<file path="config.mk">
export PLATFORM = asap7
export DESIGN_NAME = osc_menu_nav_flat
export DESIGN_NICKNAME = d
export VERILOG_FILES = /design/src/rtl/osc_menu_pkg.sv /design/src/rtl/osc_menu_nav_if.sv /design/src/rtl/osc_menu_idle_timer.sv /design/src/rtl/osc_menu_nav.sv /design/src/flat_wrapper.sv
export SDC_FILE = /design/constraint.sdc
export NUM_CORES = 1
export LEC_CHECK = 0
export ABC_AREA = 1
export BUFFER_PORTS_ARGS = -buffer_cell BUFx2_ASAP7_75t_R
export CAP_MARGIN = 20
export CORE_MARGIN = 1
export CORE_UTILIZATION = 50
export CORNER = BC
export CTS_CLUSTER_SIZE = 8
export DETAILED_ROUTE_END_ITERATION = 12
export PLACE_DENSITY = 0.72
export RECOVER_POWER = 50
export SLEW_MARGIN = 0
export SYNTH_ARGS = -nofsm -noshare
export SYNTH_HDL_FRONTEND = slang
export SYNTH_HIERARCHICAL = 1
export SYNTH_MINIMUM_KEEP_SIZE = 0
export SYNTH_SLANG_ARGS = --single-unit
</file>
<file path="constraint.sdc">
# times in ps, capacitances in fF
create_clock -name clk -period 265 [get_ports clk]
set_clock_uncertainty 10 [all_clocks]
set_input_delay 26.5 -clock clk [delete_from_list [all_inputs] [get_ports clk]]
set_output_delay 26.5 -clock clk [all_outputs]
set_load 1 [all_outputs]
</file>
<file path="src/rtl/osc_menu_pkg.sv">
// -----------------------------------------------------------------------------
// osc_menu_pkg
//   Shared types and helpers for the oscilloscope menu navigator.
//   - menu_state_e : BROWSE (item cursor active) / OPEN (option cursor active)
//   - step_dir_e   : decoded cursor movement for one cycle
//   - opt_cnt_of   : extracts the option count of one item from the packed
//                    per-item option-count vector
//   - cursor_step  : one up/down step of a cursor over 0..last, wrapping or
//                    saturating; shared by the item and option cursors
// -----------------------------------------------------------------------------
package osc_menu_pkg;

    // Each item's option count occupies a 4-bit field of the packed vector.
    localparam int OPT_FIELD_W = 4;
    // Upper bound on items so the helpers can use one fixed vector width.
    localparam int MAX_ITEMS   = 16;
    localparam int OPT_VEC_W   = MAX_ITEMS * OPT_FIELD_W;
    // Common width for cursor arithmetic; callers size-cast in and out.
    localparam int CUR_W       = 8;

    typedef enum logic [1:0] {
        MENU_BROWSE = 2'b00,
        MENU_OPEN   = 2'b01
    } menu_state_e;

    // "Up" on screen moves towards index 0, so it decrements the cursor.
    typedef enum logic [1:0] {
        STEP_NONE = 2'b00,
        STEP_DEC  = 2'b01,
        STEP_INC  = 2'b10
    } step_dir_e;

    function automatic logic [OPT_FIELD_W-1:0] opt_cnt_of(
        input logic [OPT_VEC_W-1:0] opt_cnt,
        input logic [CUR_W-1:0]     item
    );
        logic [OPT_VEC_W-1:0] shifted;
        shifted = opt_cnt >> (OPT_FIELD_W * item);
        return shifted[OPT_FIELD_W-1:0];
    endfunction

    function automatic logic [CUR_W-1:0] cursor_step(
        input logic [CUR_W-1:0] cur,
        input logic [CUR_W-1:0] last,
        input step_dir_e        dir,
        input logic             wrap
    );
        logic [CUR_W-1:0] nxt;
        nxt = cur;
        case (dir)
            STEP_DEC: begin
                if (cur == '0) nxt = wrap ? last : '0;
                else           nxt = cur - CUR_W'(1);
            end
            STEP_INC: begin
                if (cur >= last) nxt = wrap ? '0 : last;
                else             nxt = cur + CUR_W'(1);
            end
            default: nxt = cur;
        endcase
        return nxt;
    endfunction

endpackage

</file>
<file path="src/rtl/osc_menu_nav_if.sv">
// -----------------------------------------------------------------------------
// osc_menu_nav_if
//   Connects the button/keyboard event front end to the menu navigator and the
//   navigator to the on-screen menu renderer.
//   Events (front end -> navigator), one-cycle pulses:
//     ev_up_pe, ev_down_pe, ev_ok_pe, ev_back_pe
//   State (navigator -> renderer / settings consumers):
//     menu_open     0 = BROWSE, 1 = OPEN
//     item_idx      current item
//     opt_idx       option cursor (value OPT_CNT[item] is VOLVER)
//     settings      committed option of item i at [i*OPT_W +: OPT_W]
//     commit_pulse  one cycle high when a setting is written
//     menu_timeout  one cycle high when inactivity closes the menu
//   modport master : event source (drives events, observes state)
//   modport slave  : the navigator (consumes events, drives state)
// -----------------------------------------------------------------------------
interface osc_menu_nav_if #(
    parameter int N_ITEMS  = 4,
    parameter int MAX_OPTS = 4
);
    localparam int IDX_W = $clog2(N_ITEMS);
    localparam int OPT_W = $clog2(MAX_OPTS + 1);

    logic                       ev_up_pe;
    logic                       ev_down_pe;
    logic                       ev_ok_pe;
    logic                       ev_back_pe;

    logic                       menu_open;
    logic [IDX_W-1:0]           item_idx;
    logic [OPT_W-1:0]           opt_idx;
    logic [N_ITEMS*OPT_W-1:0]   settings;
    logic                       commit_pulse;
    logic                       menu_timeout;

    modport master (
        output ev_up_pe, ev_down_pe, ev_ok_pe, ev_back_pe,
        input  menu_open, item_idx, opt_idx, settings, commit_pulse, menu_timeout
    );

    modport slave (
        input  ev_up_pe, ev_down_pe, ev_ok_pe, ev_back_pe,
        output menu_open, item_idx, opt_idx, settings, commit_pulse, menu_timeout
    );

endinterface

</file>
<file path="src/rtl/osc_menu_idle_timer.sv">
// -----------------------------------------------------------------------------
// osc_menu_idle_timer
//   Counts idle cycles while enabled and flags expiry on the cycle the count
//   reaches TIMEOUT_CYC-1 with no clear. The count is forced to zero whenever
//   the timer is disabled, cleared, or expires; TIMEOUT_CYC = 0 disables it.
//   Ports:
//     clk     in   system clock
//     rst     in   synchronous, active-high reset
//     clr     in   any user event this cycle; restarts the count, wins over expiry
//     en      in   menu is OPEN
//     expire  out  combinational expiry strobe, consumed by the navigator FSM
// -----------------------------------------------------------------------------
module osc_menu_idle_timer #(
    parameter int TIMEOUT_CYC = 1000
) (
    input  logic clk,
    input  logic rst,
    input  logic clr,
    input  logic en,
    output logic expire
);

    localparam int               CNT_W   = (TIMEOUT_CYC > 0) ? $clog2(TIMEOUT_CYC + 1) : 1;
    localparam logic             ENABLED = (TIMEOUT_CYC > 0);
    localparam logic [CNT_W-1:0] LAST    = CNT_W'((TIMEOUT_CYC > 0) ? TIMEOUT_CYC - 1 : 0);

    logic [CNT_W-1:0] cnt_q;
    logic [CNT_W-1:0] cnt_d;
    logic             at_last;

    assign at_last = (cnt_q == LAST);
    assign expire  = ENABLED && en && !clr && at_last;

    // NOTE: every signal assigned in always_comb gets a default first, so no
    // path can leave it unassigned and infer a latch.
    always_comb begin
        cnt_d = cnt_q;
        if (!ENABLED || !en || clr || at_last) cnt_d = '0;
        else                                   cnt_d = cnt_q + CNT_W'(1);
    end

    // NOTE: state registers use non-blocking assignments so every flop samples
    // pre-edge values regardless of process evaluation order.
    always_ff @(posedge clk) begin
        if (rst) cnt_q <= '0;
        else     cnt_q <= cnt_d;
    end

endmodule

</file>
<file path="src/rtl/osc_menu_nav.sv">
// -----------------------------------------------------------------------------
// osc_menu_nav
//   Two-level menu navigator for the oscilloscope UI. In BROWSE the up/down
//   events move the item cursor; ok opens the item with the option cursor
//   placed on that item's committed setting. In OPEN up/down move the option
//   cursor over 0..OPT_CNT[item], where the top value is VOLVER (return);
//   ok on a real option commits it, ok on VOLVER or back closes without
//   committing, and an idle period of TIMEOUT_CYC cycles closes the menu.
//   Parameters:
//     N_ITEMS      number of items (>= 2)
//     MAX_OPTS     largest per-item option count, VOLVER excluded (>= 1)
//     OPT_CNT      packed option counts, item i at [4i+3:4i]
//     WRAP         1: cursors wrap at the ends; 0: cursors saturate
//     TIMEOUT_CYC  idle cycles in OPEN before forced close; 0 disables
//   Ports:
//     clk   in   system clock
//     rst   in   synchronous, active-high reset
//     bus   slave modport of osc_menu_nav_if (events in, menu state out)
//   Event priority per cycle: rst > ok > back > (up xor down); every output
//   is driven from a register and updates one clock after the event.
// -----------------------------------------------------------------------------
module osc_menu_nav
    import osc_menu_pkg::*;
#(
    parameter int                   N_ITEMS     = 4,
    parameter int                   MAX_OPTS    = 4,
    parameter logic [4*N_ITEMS-1:0] OPT_CNT     = {4'd2, 4'd2, 4'd4, 4'd3},
    parameter bit                   WRAP        = 1'b1,
    parameter int                   TIMEOUT_CYC = 1000
) (
    input logic           clk,
    input logic           rst,
    osc_menu_nav_if.slave bus
);

    localparam int                   IDX_W       = $clog2(N_ITEMS);
    localparam int                   OPT_W       = $clog2(MAX_OPTS + 1);
    localparam logic [OPT_VEC_W-1:0] OPT_CNT_EXT = OPT_VEC_W'(OPT_CNT);

    menu_state_e                   state_q, state_d;
    logic [IDX_W-1:0]              item_idx_q, item_idx_d;
    logic [OPT_W-1:0]              opt_idx_q, opt_idx_d;
    logic [N_ITEMS-1:0][OPT_W-1:0] settings_q, settings_d;
    logic                          commit_q, commit_d;
    logic                          timeout_q, timeout_d;

    step_dir_e                     dir;
    logic                          any_ev;
    logic                          expire;
    logic [OPT_W-1:0]              cur_opt_cnt;

    // up and down together cancel; either alone moves the cursor.
    assign dir = (bus.ev_up_pe ^ bus.ev_down_pe)
               ? (bus.ev_up_pe ? STEP_DEC : STEP_INC)
               : STEP_NONE;

    // Any asserted event counts as activity, even one the FSM then drops.
    assign any_ev = bus.ev_up_pe | bus.ev_down_pe | bus.ev_ok_pe | bus.ev_back_pe;

    // Option count of the current item; this value itself is VOLVER.
    assign cur_opt_cnt = OPT_W'(opt_cnt_of(OPT_CNT_EXT, CUR_W'(item_idx_q)));

    osc_menu_idle_timer #(
        .TIMEOUT_CYC (TIMEOUT_CYC)
    ) u_idle_timer (
        .clk    (clk),
        .rst    (rst),
        .clr    (any_ev),
        .en     (state_q == MENU_OPEN),
        .expire (expire)
    );

    always_comb begin
        state_d    = state_q;
        item_idx_d = item_idx_q;
        opt_idx_d  = opt_idx_q;
        settings_d = settings_q;
        commit_d   = 1'b0;
        timeout_d  = 1'b0;

        case (state_q)
            MENU_BROWSE: begin
                if (bus.ev_ok_pe) begin
                    state_d   = MENU_OPEN;
                    opt_idx_d = settings_q[item_idx_q];
                end else if (!bus.ev_back_pe) begin
                    item_idx_d = IDX_W'(cursor_step(CUR_W'(item_idx_q), CUR_W'(N_ITEMS - 1),
                                                    dir, WRAP));
                end
            end

            MENU_OPEN: begin
                if (bus.ev_ok_pe) begin
                    // Commit uses the cursor before any same-cycle up/down.
                    if (opt_idx_q < cur_opt_cnt) begin
                        settings_d[item_idx_q] = opt_idx_q;
                        commit_d               = 1'b1;
                    end
                    state_d = MENU_BROWSE;
                end else if (bus.ev_back_pe) begin
                    state_d = MENU_BROWSE;
                end else if (expire) begin
                    state_d   = MENU_BROWSE;
                    timeout_d = 1'b1;
                end else begin
                    opt_idx_d = OPT_W'(cursor_step(CUR_W'(opt_idx_q), CUR_W'(cur_opt_cnt),
                                                   dir, WRAP));
                end
            end

            default: begin
                state_d    = MENU_BROWSE;
                item_idx_d = '0;
                opt_idx_d  = '0;
            end
        endcase
    end

    always_ff @(posedge clk) begin
        if (rst) begin
            state_q    <= MENU_BROWSE;
            item_idx_q <= '0;
            opt_idx_q  <= '0;
            // NOTE: the settings bank is reset explicitly; a reset must restore
            // the power-on defaults, so it cannot be left to RAM-style inference.
            settings_q <= '0;
            commit_q   <= 1'b0;
            timeout_q  <= 1'b0;
        end else begin
            state_q    <= state_d;
            item_idx_q <= item_idx_d;
            opt_idx_q  <= opt_idx_d;
            settings_q <= settings_d;
            commit_q   <= commit_d;
            timeout_q  <= timeout_d;
        end
    end

    assign bus.menu_open    = (state_q == MENU_OPEN);
    assign bus.item_idx     = item_idx_q;
    assign bus.opt_idx      = opt_idx_q;
    assign bus.settings     = settings_q;
    assign bus.commit_pulse = commit_q;
    assign bus.menu_timeout = timeout_q;

endmodule

</file>
<file path="src/flat_wrapper.sv">
// flat-port wrapper written by rule: the top's interface ports become plain ports
module osc_menu_nav_flat import osc_menu_pkg::*;
#(
    parameter int                   N_ITEMS     = 4,
    parameter int                   MAX_OPTS    = 4,
    parameter logic [4*N_ITEMS-1:0] OPT_CNT     = {4'd2, 4'd2, 4'd4, 4'd3},
    parameter bit                   WRAP        = 1'b1,
    parameter int                   TIMEOUT_CYC = 1000
)
  (clk, rst, bus_ev_up_pe, bus_ev_down_pe, bus_ev_ok_pe, bus_ev_back_pe, bus_menu_open, bus_item_idx, bus_opt_idx, bus_settings, bus_commit_pulse, bus_menu_timeout);
  osc_menu_nav_if #(.N_ITEMS(N_ITEMS), .MAX_OPTS(MAX_OPTS)) bus_i ();
  input logic clk;
  input logic rst;
  input wire logic [$bits(bus_i.ev_up_pe)-1:0] bus_ev_up_pe;
  input wire logic [$bits(bus_i.ev_down_pe)-1:0] bus_ev_down_pe;
  input wire logic [$bits(bus_i.ev_ok_pe)-1:0] bus_ev_ok_pe;
  input wire logic [$bits(bus_i.ev_back_pe)-1:0] bus_ev_back_pe;
  output wire logic [$bits(bus_i.menu_open)-1:0] bus_menu_open;
  output wire logic [$bits(bus_i.item_idx)-1:0] bus_item_idx;
  output wire logic [$bits(bus_i.opt_idx)-1:0] bus_opt_idx;
  output wire logic [$bits(bus_i.settings)-1:0] bus_settings;
  output wire logic [$bits(bus_i.commit_pulse)-1:0] bus_commit_pulse;
  output wire logic [$bits(bus_i.menu_timeout)-1:0] bus_menu_timeout;
  assign bus_i.ev_up_pe = bus_ev_up_pe;
  assign bus_i.ev_down_pe = bus_ev_down_pe;
  assign bus_i.ev_ok_pe = bus_ev_ok_pe;
  assign bus_i.ev_back_pe = bus_ev_back_pe;
  assign bus_menu_open = bus_i.menu_open;
  assign bus_item_idx = bus_i.item_idx;
  assign bus_opt_idx = bus_i.opt_idx;
  assign bus_settings = bus_i.settings;
  assign bus_commit_pulse = bus_i.commit_pulse;
  assign bus_menu_timeout = bus_i.menu_timeout;
  osc_menu_nav #(.N_ITEMS(N_ITEMS), .MAX_OPTS(MAX_OPTS), .OPT_CNT(OPT_CNT), .WRAP(WRAP), .TIMEOUT_CYC(TIMEOUT_CYC)) u_core (.clk(clk), .rst(rst), .bus(bus_i));
endmodule
</file>
# Yosys cells after proc, flatten, opt, wreduce, memory -nomap -nowiden

Cells that the tools add are included.

$add $sub $neg: 5
$lt $le $gt $ge: 5
Equality and inequality tests: 13
Shift operators: 1
Mux-type cells: 28
Bitwise logic cells: 6
Reductions and logical operators: 17

Operators by type and width:

| kind                    | count |
|---|---|
| $mux W3                 | 8 |
| $mux W2                 | 10 |
| $shr A14 B4 Y3 const A  | 1 |
| $bwmux W12              | 1 |
| $ne A2 B2 Y1 const B    | 6 |
| $pmux W2 S2             | 3 |
| $pmux W3 S2             | 2 |
| $add A10 B1 Y10 const B | 1 |
| $eq A10 B10 Y1 const B  | 1 |
| $bmux W3 S2             | 1 |
| $demux W3 S2            | 1 |
| $ne A3 B1 Y1 const B    | 2 |
| $reduce_and A5 Y1       | 1 |
| $eq A2 B1 Y1 const B    | 2 |
| $logic_not A2 Y1        | 2 |
| $ne A4 B3 Y1 const B    | 1 |
| $reduce_and A4 Y1       | 1 |
| $reduce_or A4 Y1        | 1 |
| $add A3 B1 Y3 const B   | 1 |
| $ge A3 B3 Y1            | 1 |
| $logic_and A1 B1 Y1     | 3 |
| $logic_not A3 Y1        | 1 |
| $lt A2 B3 Y1 const B    | 1 |
| $lt A3 B3 Y1            | 1 |
| 16 further kinds        | 22 |

Output and inout port bits: 20
Input bits: 6
Flip-flop bits (word level): 31
Logic and storage cells: 85

# Depth between registers and ports, before layout

Gate-level depths: netlist of the first run.

Word-level depth: 10
Gate-level depth with buffers: 11
Depth with buffers taken out: 11

# Cells and area by module

The synthesis of the first run kept the hierarchy.

By module, submodules not included:

| module              | seq. area each (um^2) | cells an instance | times used | area each (um^2) |
|---|---|---|---|---|
| osc_menu_nav        | 5.832                 | 162               | 1          | 19.435 |
| osc_menu_idle_timer | 2.916                 | 59                | 1          | 7.990 |

# Worst setup path after synthesis of the first run

OpenSTA, ideal clock, no wires.

Kind: register to register
Start point: register u_core.u_idle_timer.cnt_q[6]
End point: register u_core.opt_idx_q[0] (netlist: u_core/bus.opt_idx[0])
Path buffers: 0
Clock period less this slack: 212.7 ps
Arrival time: 187.9 ps
Slack: 52.3 ps
Library setup time: 14.8 ps
Cell stages (with the launch flop): 11
Required time: 240.2 ps
Path through: DFFHQNx1 > NOR2x1 > NAND3x1 > NOR2x1 > AND3x1 > OR2x2 > OAI21x1 > NAND2x1 > AOI21x1 > NAND2x1 > AOI21x1

Cells in the longest elaborated chain, start to end: 4

Ends and longest elaborated chain:

| what                        | line                      | text |
|---|---|---|
| from (decl)                 | osc_menu_idle_timer.sv:27 | `logic [CNT_W-1:0] cnt_q;` |
| from (signal assigned)      | osc_menu_idle_timer.sv:46 | `else cnt_q <= cnt_d;` |
| $eq A10 B10 Y1              | osc_menu_idle_timer.sv:31 | `assign at_last = (cnt_q == LAST);` |
| $logic_and A1 B1 Y1         | osc_menu_idle_timer.sv:32 | `assign expire = ENABLED && en && !clr && at_last;` |
| net u_core.expire           | osc_menu_nav.sv:49        | `logic expire;` |
| $ne A2 B2 Y1 (no line)      | n/a                       |  |
| $reduce_and A5 Y1 (no line) | n/a                       |  |
| to (signal assigned)        | osc_menu_nav.sv:132       | `opt_idx_q <= opt_idx_d;` |
| to (decl)                   | osc_menu_nav.sv:42        | `logic [OPT_W-1:0] opt_idx_q, opt_idx_d;` |

The timed path passes the listed nets, and every way through them passes these cells.
A chain may end at the register's enable or synchronous reset.

# Final worst setup path of the first run

Same ends and word-level chain as after synthesis.

==> metrics.md, run 1 <==
| Metric | Value |
|---|---|
| Maximum VDD drop | `2.30 mV` |
| Grt total ovfl | `0` |
| DP Cell Count | `slightly below 300` |
| Setup-failing EPs final | `0` |
| Total clock buffers created by CTS | `5` |
| Capture point of the worst reg-to-reg path | `u_core/bus.opt_idx[0]` |
| Diodes inserted | `0` |
| Total Wirelength | `412 microns` |
| Max Clock Freq | `4480 MHz` |
| CTS Buffer Depth | `2` |
| Worst-Margin Slew | `~110 ps` |
| # nets final | `256` |
| Critical Path AT | `~240 ps` |
| Sequential fraction of the synthesis area | `a little under a third` |
| Synth Net Count | `about 230` |
| Reg2Reg Depth | `10` |
| Placed Area | `about 30 sq um` |
| Crit path time final | `223 ps` |
| DRC violations left | `0` |
| Routed len/inst | `1.35 microns` |
| Hold Path Sink | `u_core/bus.menu_timeout` |
| CTS tree | `built` |
| Area of the die | `88.5 sq um` |
| Die H | `9.41 microns` |
| I/O pins | `26` |
| Final Instance Area | `31.0 sq um` |
| Reg-to-reg setup timing slack | `42 ps` |
| Fin util | `57.8%` |
| Routability cong. | `0.507` |
| CP Launch Type | `flip-flop` |
| Final HPWL from detailed placement | `approximately 330 microns` |
| Final TNS setup | `0 ps` |
| Post-cts repair resize count | `0` |
| Via Count | `between 1500 and 2000` |
| Final Hold Fails | `0` |
| CTS Sinks | `30` |
| Most common cell after layout, fill and taps aside | `NAND2x1` |
| Min-Delay Startpoint | `bus_ev_ok_pe` |
| Die width | `approximately 9.4 microns` |
| Share of cells above drive strength 1 | `between 20 and 30%` |
| Hold Path Class | `primary input to flip-flop` |
| Routed wl M3 | `190 microns` |
| Largest net degree at the start of global routing | `17` |
| Status | `completed` |
| Vias per Instance | `5.62` |
| RSZ-0062 raised after global routing | `no` |
| Commonest cells after routing, fill and taps aside | `NAND2x1 (37), BUFx2 (33), INVx1 (32), NOR2x1 (31), DFFHQNx1 (30)` |
| Synthesized area | `27.4 sq um` |
| Hold Path Cell Cnt | `3` |
| Period utilisation layout | `84.2%` |
| Final Slew Violations | `0` |
| PortBufs | `25` |
| Max cap viols | `0` |
| Ys Warns | `34` |
| Root buffer cell | `BUFx2` |
| CP max FO | `4` |
| Number of global-route vias before repair | `1703` |
| GR Util All Layers | `6.35%` |
| Post-DRT Antenna Nets | `0` |
| Synth unique cells | `27` |
| Setup CP Type | `flip-flop to flip-flop` |
| Core ar. | `53.5 sq um` |
| Worst endpoint required time | `282 ps` |
| First-pass GRT wire length | `around 710 microns` |
| DRT Pass-1 Iters | `3` |
| Slew headroom | `66.6%` |
| WL M4 | `20 microns` |
| Fin cells | `305` |
| Syn avg cell area | `0.124 sq um` |
| Starting Density | `51.2%` |
| Max Used Layer | `M5` |
| Clock Latency Late Sink | `37 ps` |
| Worst R2R Start | `u_core/u_idle_timer/cnt_q[6]` |
| H-tree depth | `2` |
| Pwr Density | `approximately 12000 mW/mm^2` |
| Pleak | `0.0186 uW` |
| Wl on M2 | `182 microns` |
| DRT iter0 DRCs | `32` |
| Mapped Cells | `221` |
| Syn-to-layout area delta | `12.9%` |
| Rows | `27` |
| Crit path capture type | `flip-flop` |
| Clock-pin transition on the worst setup and hold timing paths | `between 20 and 25 ps` |
| Yosys reg bits | `30` |
==> layout make-up <==
cell class / count / area [sq um]
inverters: 36 / 1.74
clock buffers: 8 / 0.787
multi-input cells: 147 / 15.9
flip-flops and latches: 30 / 8.75
repair buffers: 30 / 2.23
well taps: 54 / 1.57
fillers: 312 / 22.6
==> per-stage QoR <==
stage | power (uW) | setup WS (ps) | hold slack (ps)
floorplan | 238 | 52.3 | 22.8
global placement | 244 | 47.5 | 33.1
detailed placement | 244 | 43.4 | 33.5
CTS | 364 | 41.6 | 1.67
global route | 372 | 31.4 | 0.952
finish | 362 | 41.8 | 2.23
==> repair_timing <==
action                     4_1_cts  5_1_grt
setup buffers                    0        0
setup endpoints to repair        0        0
hold buffers                     2        0
hold endpoints to repair         5        0
==> layer usage <==
metal | GRT usage, % | up-vias
M1 | - | 745
M2 | 13.8 | 902
M7 | 0 | -
M6 | 0 | 0
M4 | 2.42 | 20
M5 | 2.82 | 0
M3 | 11.9 | 47
==> critical path, stage by stage, from the launching register on <==
cell and delay, ps:
DFFHQNx1 52, NOR2x1 20, NAND3x1 22, NOR2x1 10, AND3x1 14, OR2x2 17, OAI21x1 15, NAND2x1 20
AOI21x1 15, NAND2x1 9, AOI21x1 9
==> cell usage after synthesis <==
| library cell | instances | area, sq um |
|---|---|---|
| AND2x2 | 6 | 0.525 |
| AND3x1 | 3 | 0.262 |
| AND4x1 | 1 | 0.102 |
| AO21x1 | 1 | 0.0875 |
| AOI21x1 | 20 | 2.33 |
| BUFx2 | 1 | 0.0729 |
| BUFx3 | 2 | 0.175 |
| BUFx6f | 5 | 0.729 |
| DFFHQNx1 | 30 | 8.75 |
| INVx1 | 27 | 1.18 |
| INVx2 | 6 | 0.350 |
| INVx3 | 2 | 0.146 |
| INVx8 | 1 | 0.146 |
| NAND2x1 | 37 | 3.24 |
| NAND2x2 | 1 | 0.146 |
| NAND3x1 | 6 | 0.962 |
| NAND3x2 | 1 | 0.292 |
| NOR2x1 | 31 | 2.71 |
| NOR2x2 | 2 | 0.292 |
| NOR3x1 | 4 | 0.642 |
| OA211x2 | 7 | 0.816 |
| OA21x2 | 2 | 0.204 |
| OAI21x1 | 14 | 1.63 |
| OR2x2 | 1 | 0.0875 |
| OR4x1 | 1 | 0.102 |
| XNOR2x2 | 3 | 0.481 |
| XOR2x2 | 6 | 0.962 |
==> worst max path at each step <==
stage / from / end / slack [ps] / depth (start not counted)
after floorplan: u_core/u_idle_timer/cnt_q[6] / u_core/bus.opt_idx[0] / 52 / 10
after global placement: u_core/u_idle_timer/cnt_q[0] / u_core/bus.opt_idx[0] / 47 / 10
after detailed placement: u_core/u_idle_timer/cnt_q[0] / u_core/bus.opt_idx[0] / 43 / 10
after CTS: u_core/u_idle_timer/cnt_q[6] / u_core/bus.opt_idx[0] / 42 / 10
after global routing: u_core/u_idle_timer/cnt_q[6] / u_core/bus.opt_idx[0] / 31 / 10
final: u_core/u_idle_timer/cnt_q[6] / u_core/bus.opt_idx[0] / 42 / 10
==> sequential cells by signal, summed over array words and instances, names as in the netlist <==
signal	cells
u_core/bus.commit_pulse	1
u_core/state_q	1
u_core/u_idle_timer/cnt_q	10
u_core/bus.item_idx	2
u_core/bus.settings	12
u_core/bus.menu_timeout	1
u_core/bus.opt_idx	3
==> logic make-up after synthesis <==
family,after synthesis,synth area share [%]
AOI/OAI and AO/OA,44,18.5
DFF,30,31.9
xor gates and xnor gates,9,5.26
and+or+nand+nor,94,34.1
buffers and inverters,44,10.2
==> power breakdown <==
group	total (uW)	switching [uW]	internal (uW)	leakage, uW
registers	178	4.44	174	0.00494
logic	59.2	36.8	22.4	0.0131
clock network	125	60.3	64.5	0.000576
No activity file was read; power rests on OpenSTA's default activity.
==> run 2: changes to the inputs <==
--- a/config.mk
+++ b/config.mk
@@ -13,7 +13,7 @@
 export CORNER = BC
 export CTS_CLUSTER_SIZE = 8
 export DETAILED_ROUTE_END_ITERATION = 12
-export PLACE_DENSITY = 0.72
+export PLACE_DENSITY = 0.75
 export RECOVER_POWER = 50
 export SLEW_MARGIN = 0
 export SYNTH_ARGS = -nofsm -noshare
==> constraint.sdc (replaced) <==
# times in ps, capacitances in fF
create_clock -name clk -period 190 [get_ports clk]
set_clock_uncertainty 10 [all_clocks]
set_input_delay 19 -clock clk [delete_from_list [all_inputs] [get_ports clk]]
set_output_delay 19 -clock clk [all_outputs]
set_load 1 [all_outputs]
==> run 2 against run 1 <==
Against the previous run:
- the flow now finishes with violations (setup timing)
- core utilization rose by 5.5 points
- register-to-register slack got worse by 51 ps
- worst hold slack improved by 0.61 ps
- sequential power rose by 39%
- worst setup slack got worse by 51 ps
- via count rose by 9.2%
- final area rose by 9.6%
- clock-buffer cell count fell by 1
- critical path depth rose by 1
- largest cell class unchanged
==> metrics.md, run 2 (synthesis gave the netlist of run 1 again) <==
| Metric | Value |
|---|---|
| Status | `complete, but fails checks (was completed)` |
| Failing checks | `setup timing` |
| Syn-to-layout area delta | `23.7% (was 12.9%)` |
| Via Count | `1872 (was 1714)` |
| Largest net degree at the start of global routing | `14 (was 17)` |
| Vias per Instance | `5.57 (was 5.62)` |
| Max FFs per register | `12 (unchanged)` |
| Post-cts repair resize count | `0 (unchanged)` |
| # nets final | `287 (was 256)` |
| Diodes inserted | `0 (unchanged)` |
| Clock Latency Late Sink | `38 ps (was 37 ps)` |
| Placement Setup Slack | `-9.77 ps (was 43.4 ps)` |
| First-pass GRT wire length | `767 microns (was 710 microns)` |
| CTS Sinks | `30 (unchanged)` |
| Worst endpoint required time | `208 ps (was 282 ps)` |
| Root buffer cell | `BUFx2 (unchanged)` |
| Hold Path Class | `primary input to flip-flop (unchanged)` |
| Starting Density | `51.2% (unchanged)` |
| Total Wirelength | `440 microns (was 412 microns)` |
| Final HPWL from detailed placement | `361 microns (was 329 microns)` |
| PortBufs | `25 (unchanged)` |
| Routed len/inst | `1.31 microns (was 1.35 microns)` |
| H-tree depth | `2 (unchanged)` |
| CTS Buffer Depth | `2 (unchanged)` |
| DRT Pass-1 Iters | `2 (was 3)` |
| Reg-to-reg setup timing slack | `-9 ps (was 42 ps)` |
| CTS tree | `built (unchanged)` |
| Fin cells | `336 (was 305)` |
| Slew headroom | `75.2% (was 66.6%)` |
| Capture point of the worst reg-to-reg path | `u_core/bus.opt_idx[1] (was u_core/bus.opt_idx[0])` |
| Crit path capture type | `flip-flop (unchanged)` |
| Worst-Margin Slew | `79.2 ps (was 107 ps)` |
| DRT iter0 DRCs | `32 (unchanged)` |
| I/O pins | `26 (unchanged)` |
| Total clock buffers created by CTS | `5 (unchanged)` |
| DP Cell Count | `324 (was 295)` |
| GR Util All Layers | `6.82% (was 6.35%)` |
| Reg2Reg Depth | `11 (was 10)` |
| FF+latch area | `8.75 sq um (unchanged)` |
| CP max FO | `3 (was 4)` |
| Fin util | `63.3% (was 57.8%)` |
| CP Launch Point | `u_core/u_idle_timer/cnt_q[4] (was u_core/u_idle_timer/cnt_q[6])` |
| RSZ-0062 raised after global routing | `yes (was no)` |
| Core ar. | `53.5 sq um (unchanged)` |
| Number of global-route vias before repair | `1878 (was 1703)` |
| Post-DRT Antenna Nets | `0 (unchanged)` |
| Multi-input logic area | `15.9 sq um (unchanged)` |
| Die width | `9.41 microns (unchanged)` |
| Most common cell after layout, fill and taps aside | `NAND2x1 (unchanged)` |
| Routability cong. | `0.522 (was 0.507)` |
| Total chip power | `543 uW (was 362 uW)` |
| Final Hold Fails | `0 (unchanged)` |
| Clock-pin transition on the worst setup and hold timing paths | `24 ps (was 22 ps)` |
| Final TNS setup | `-36.8 ps (was 0 ps)` |
| Commonest cells after routing, fill and taps aside | `NAND2x1 (37), BUFx2 (33), BUFx3 (31), INVx1 (31), NOR2x1 (31) (was NAND2x1 (37), BUFx2 (33), INVx1 (32), NOR2x1 (31), DFFHQNx1 (30))` |
| CP Launch Type | `flip-flop (unchanged)` |
| Pwr Density | `16000 mW/mm^2 (was 11700 mW/mm^2)` |
| Setup crit end | `u_core/bus.opt_idx[1] (was u_core/bus.opt_idx[0])` |
| Critical Path AT | `217 ps (was 240 ps)` |
| Worst R2R Start | `u_core/u_idle_timer/cnt_q[4] (was u_core/u_idle_timer/cnt_q[6])` |
| Pleak | `0.0228 uW (was 0.0186 uW)` |
| Grt total ovfl | `0 (unchanged)` |
| Area of the die | `88.5 sq um (unchanged)` |
| Share of cells above drive strength 1 | `36.5% (was 28.3%)` |
| Crit path time final | `199 ps (was 223 ps)` |
| Setup CP Type | `flip-flop to flip-flop (unchanged)` |
| Maximum VDD drop | `3.86 mV (was 2.30 mV)` |
| DRC violations left | `0 (unchanged)` |
| Rows | `27 (unchanged)` |
| Final Slew Violations | `0 (unchanged)` |
| Max Clock Freq | `5030 MHz (was 4480 MHz)` |
| Max cap viols | `0 (unchanged)` |
| Period utilisation layout | `105% (was 84.2%)` |
| Setup-failing EPs final | `5 (was 0)` |
| Final setup margin | `-8.80 ps (was 41.8 ps)` |
| # fillers | `337 (was 312)` |
| Die H | `9.41 microns (unchanged)` |
[run 2: changes by cell type in the layout (fill, tap and decap cells not counted), sizes merged]
cell	change
INV	+1
BUF	+30
[run 2: how the worst min path moves through the flow]
| stage | startpoint | to | slack (ps) | depth (start not counted) |
|---|---|---|---|---|
| 6_report | bus_ev_ok_pe | u_core/bus.menu_timeout | 3 | 4 |
| 5_1_grt | bus_ev_ok_pe | u_core/bus.menu_timeout | 2 | 4 |
| 4_1_cts | bus_ev_ok_pe | u_core/bus.menu_timeout | 2 | 4 |
| 3_5_place_dp | rst | u_core/bus.opt_idx[0] | 26 | 2 |
| 3_3_place_gp | rst | u_core/bus.opt_idx[0] | 26 | 2 |
| 2_1_floorplan | bus_ev_back_pe | u_core/bus.menu_timeout | 15 | 2 |
[run 2: power by group]
part | switching, uW | internal, uW
sequential | 4.73 | 242
combinational | 55.7 | 41.0
clock | 90.0 | 109
[run 2: metal layers]
layer  vias up  wire length (microns)  part of all wire, %  GRT usage (%)
M1         806                      -                    -              -
M2         982                    164                   37           13.9
M3          62                    221                   50           13.7
M4          22                     35                  8.0           2.61
M5           0                     18                  4.1           3.02
M6           0                      0                    0              0
M7           -                      0                    0              0
[run 2: cell type report]
type | count | share of cell area (%)
inverter | 36 | 5.20
clock buffer | 7 | 2.45
tap | 54 | 4.64
multi-input combinational | 147 | 46.8
clock inverter | 1 | 0.215
timing repair buffer | 61 | 14.9
sequential | 30 | 25.8
[run 2: critical path, cell delays in order, from the launching register on]
cell and delay, ps:
DFFHQNx1 44, INVx2 9, NOR2x1 10, NAND3x1 16
NOR2x1 10, AND3x1 14, OR2x2 17, OAI21x1 18
NAND2x2 12, AOI21x1 12, NAND2x1 9, AOI21x1 8
[run 2: through the flow]
step                      hold slack, ps  area (sq um)
after CTS                           1.57          34.0
after floorplan                     15.3          27.5
after global placement              25.6          32.8
after detailed placement            25.8          32.8
final                               2.84          33.9
after global routing                1.50          33.9
[run 2: what timing repair did]
| item | CTS | global route |
|---|---|---|
| hold buffers | 3 | 0 |
| endpoints found under the hold margin | 5 | 0 |
| setup endpoints to repair | 3 | 3 |
| pin swaps | 6 | 2 |
| setup buffers | 1 | 0 |
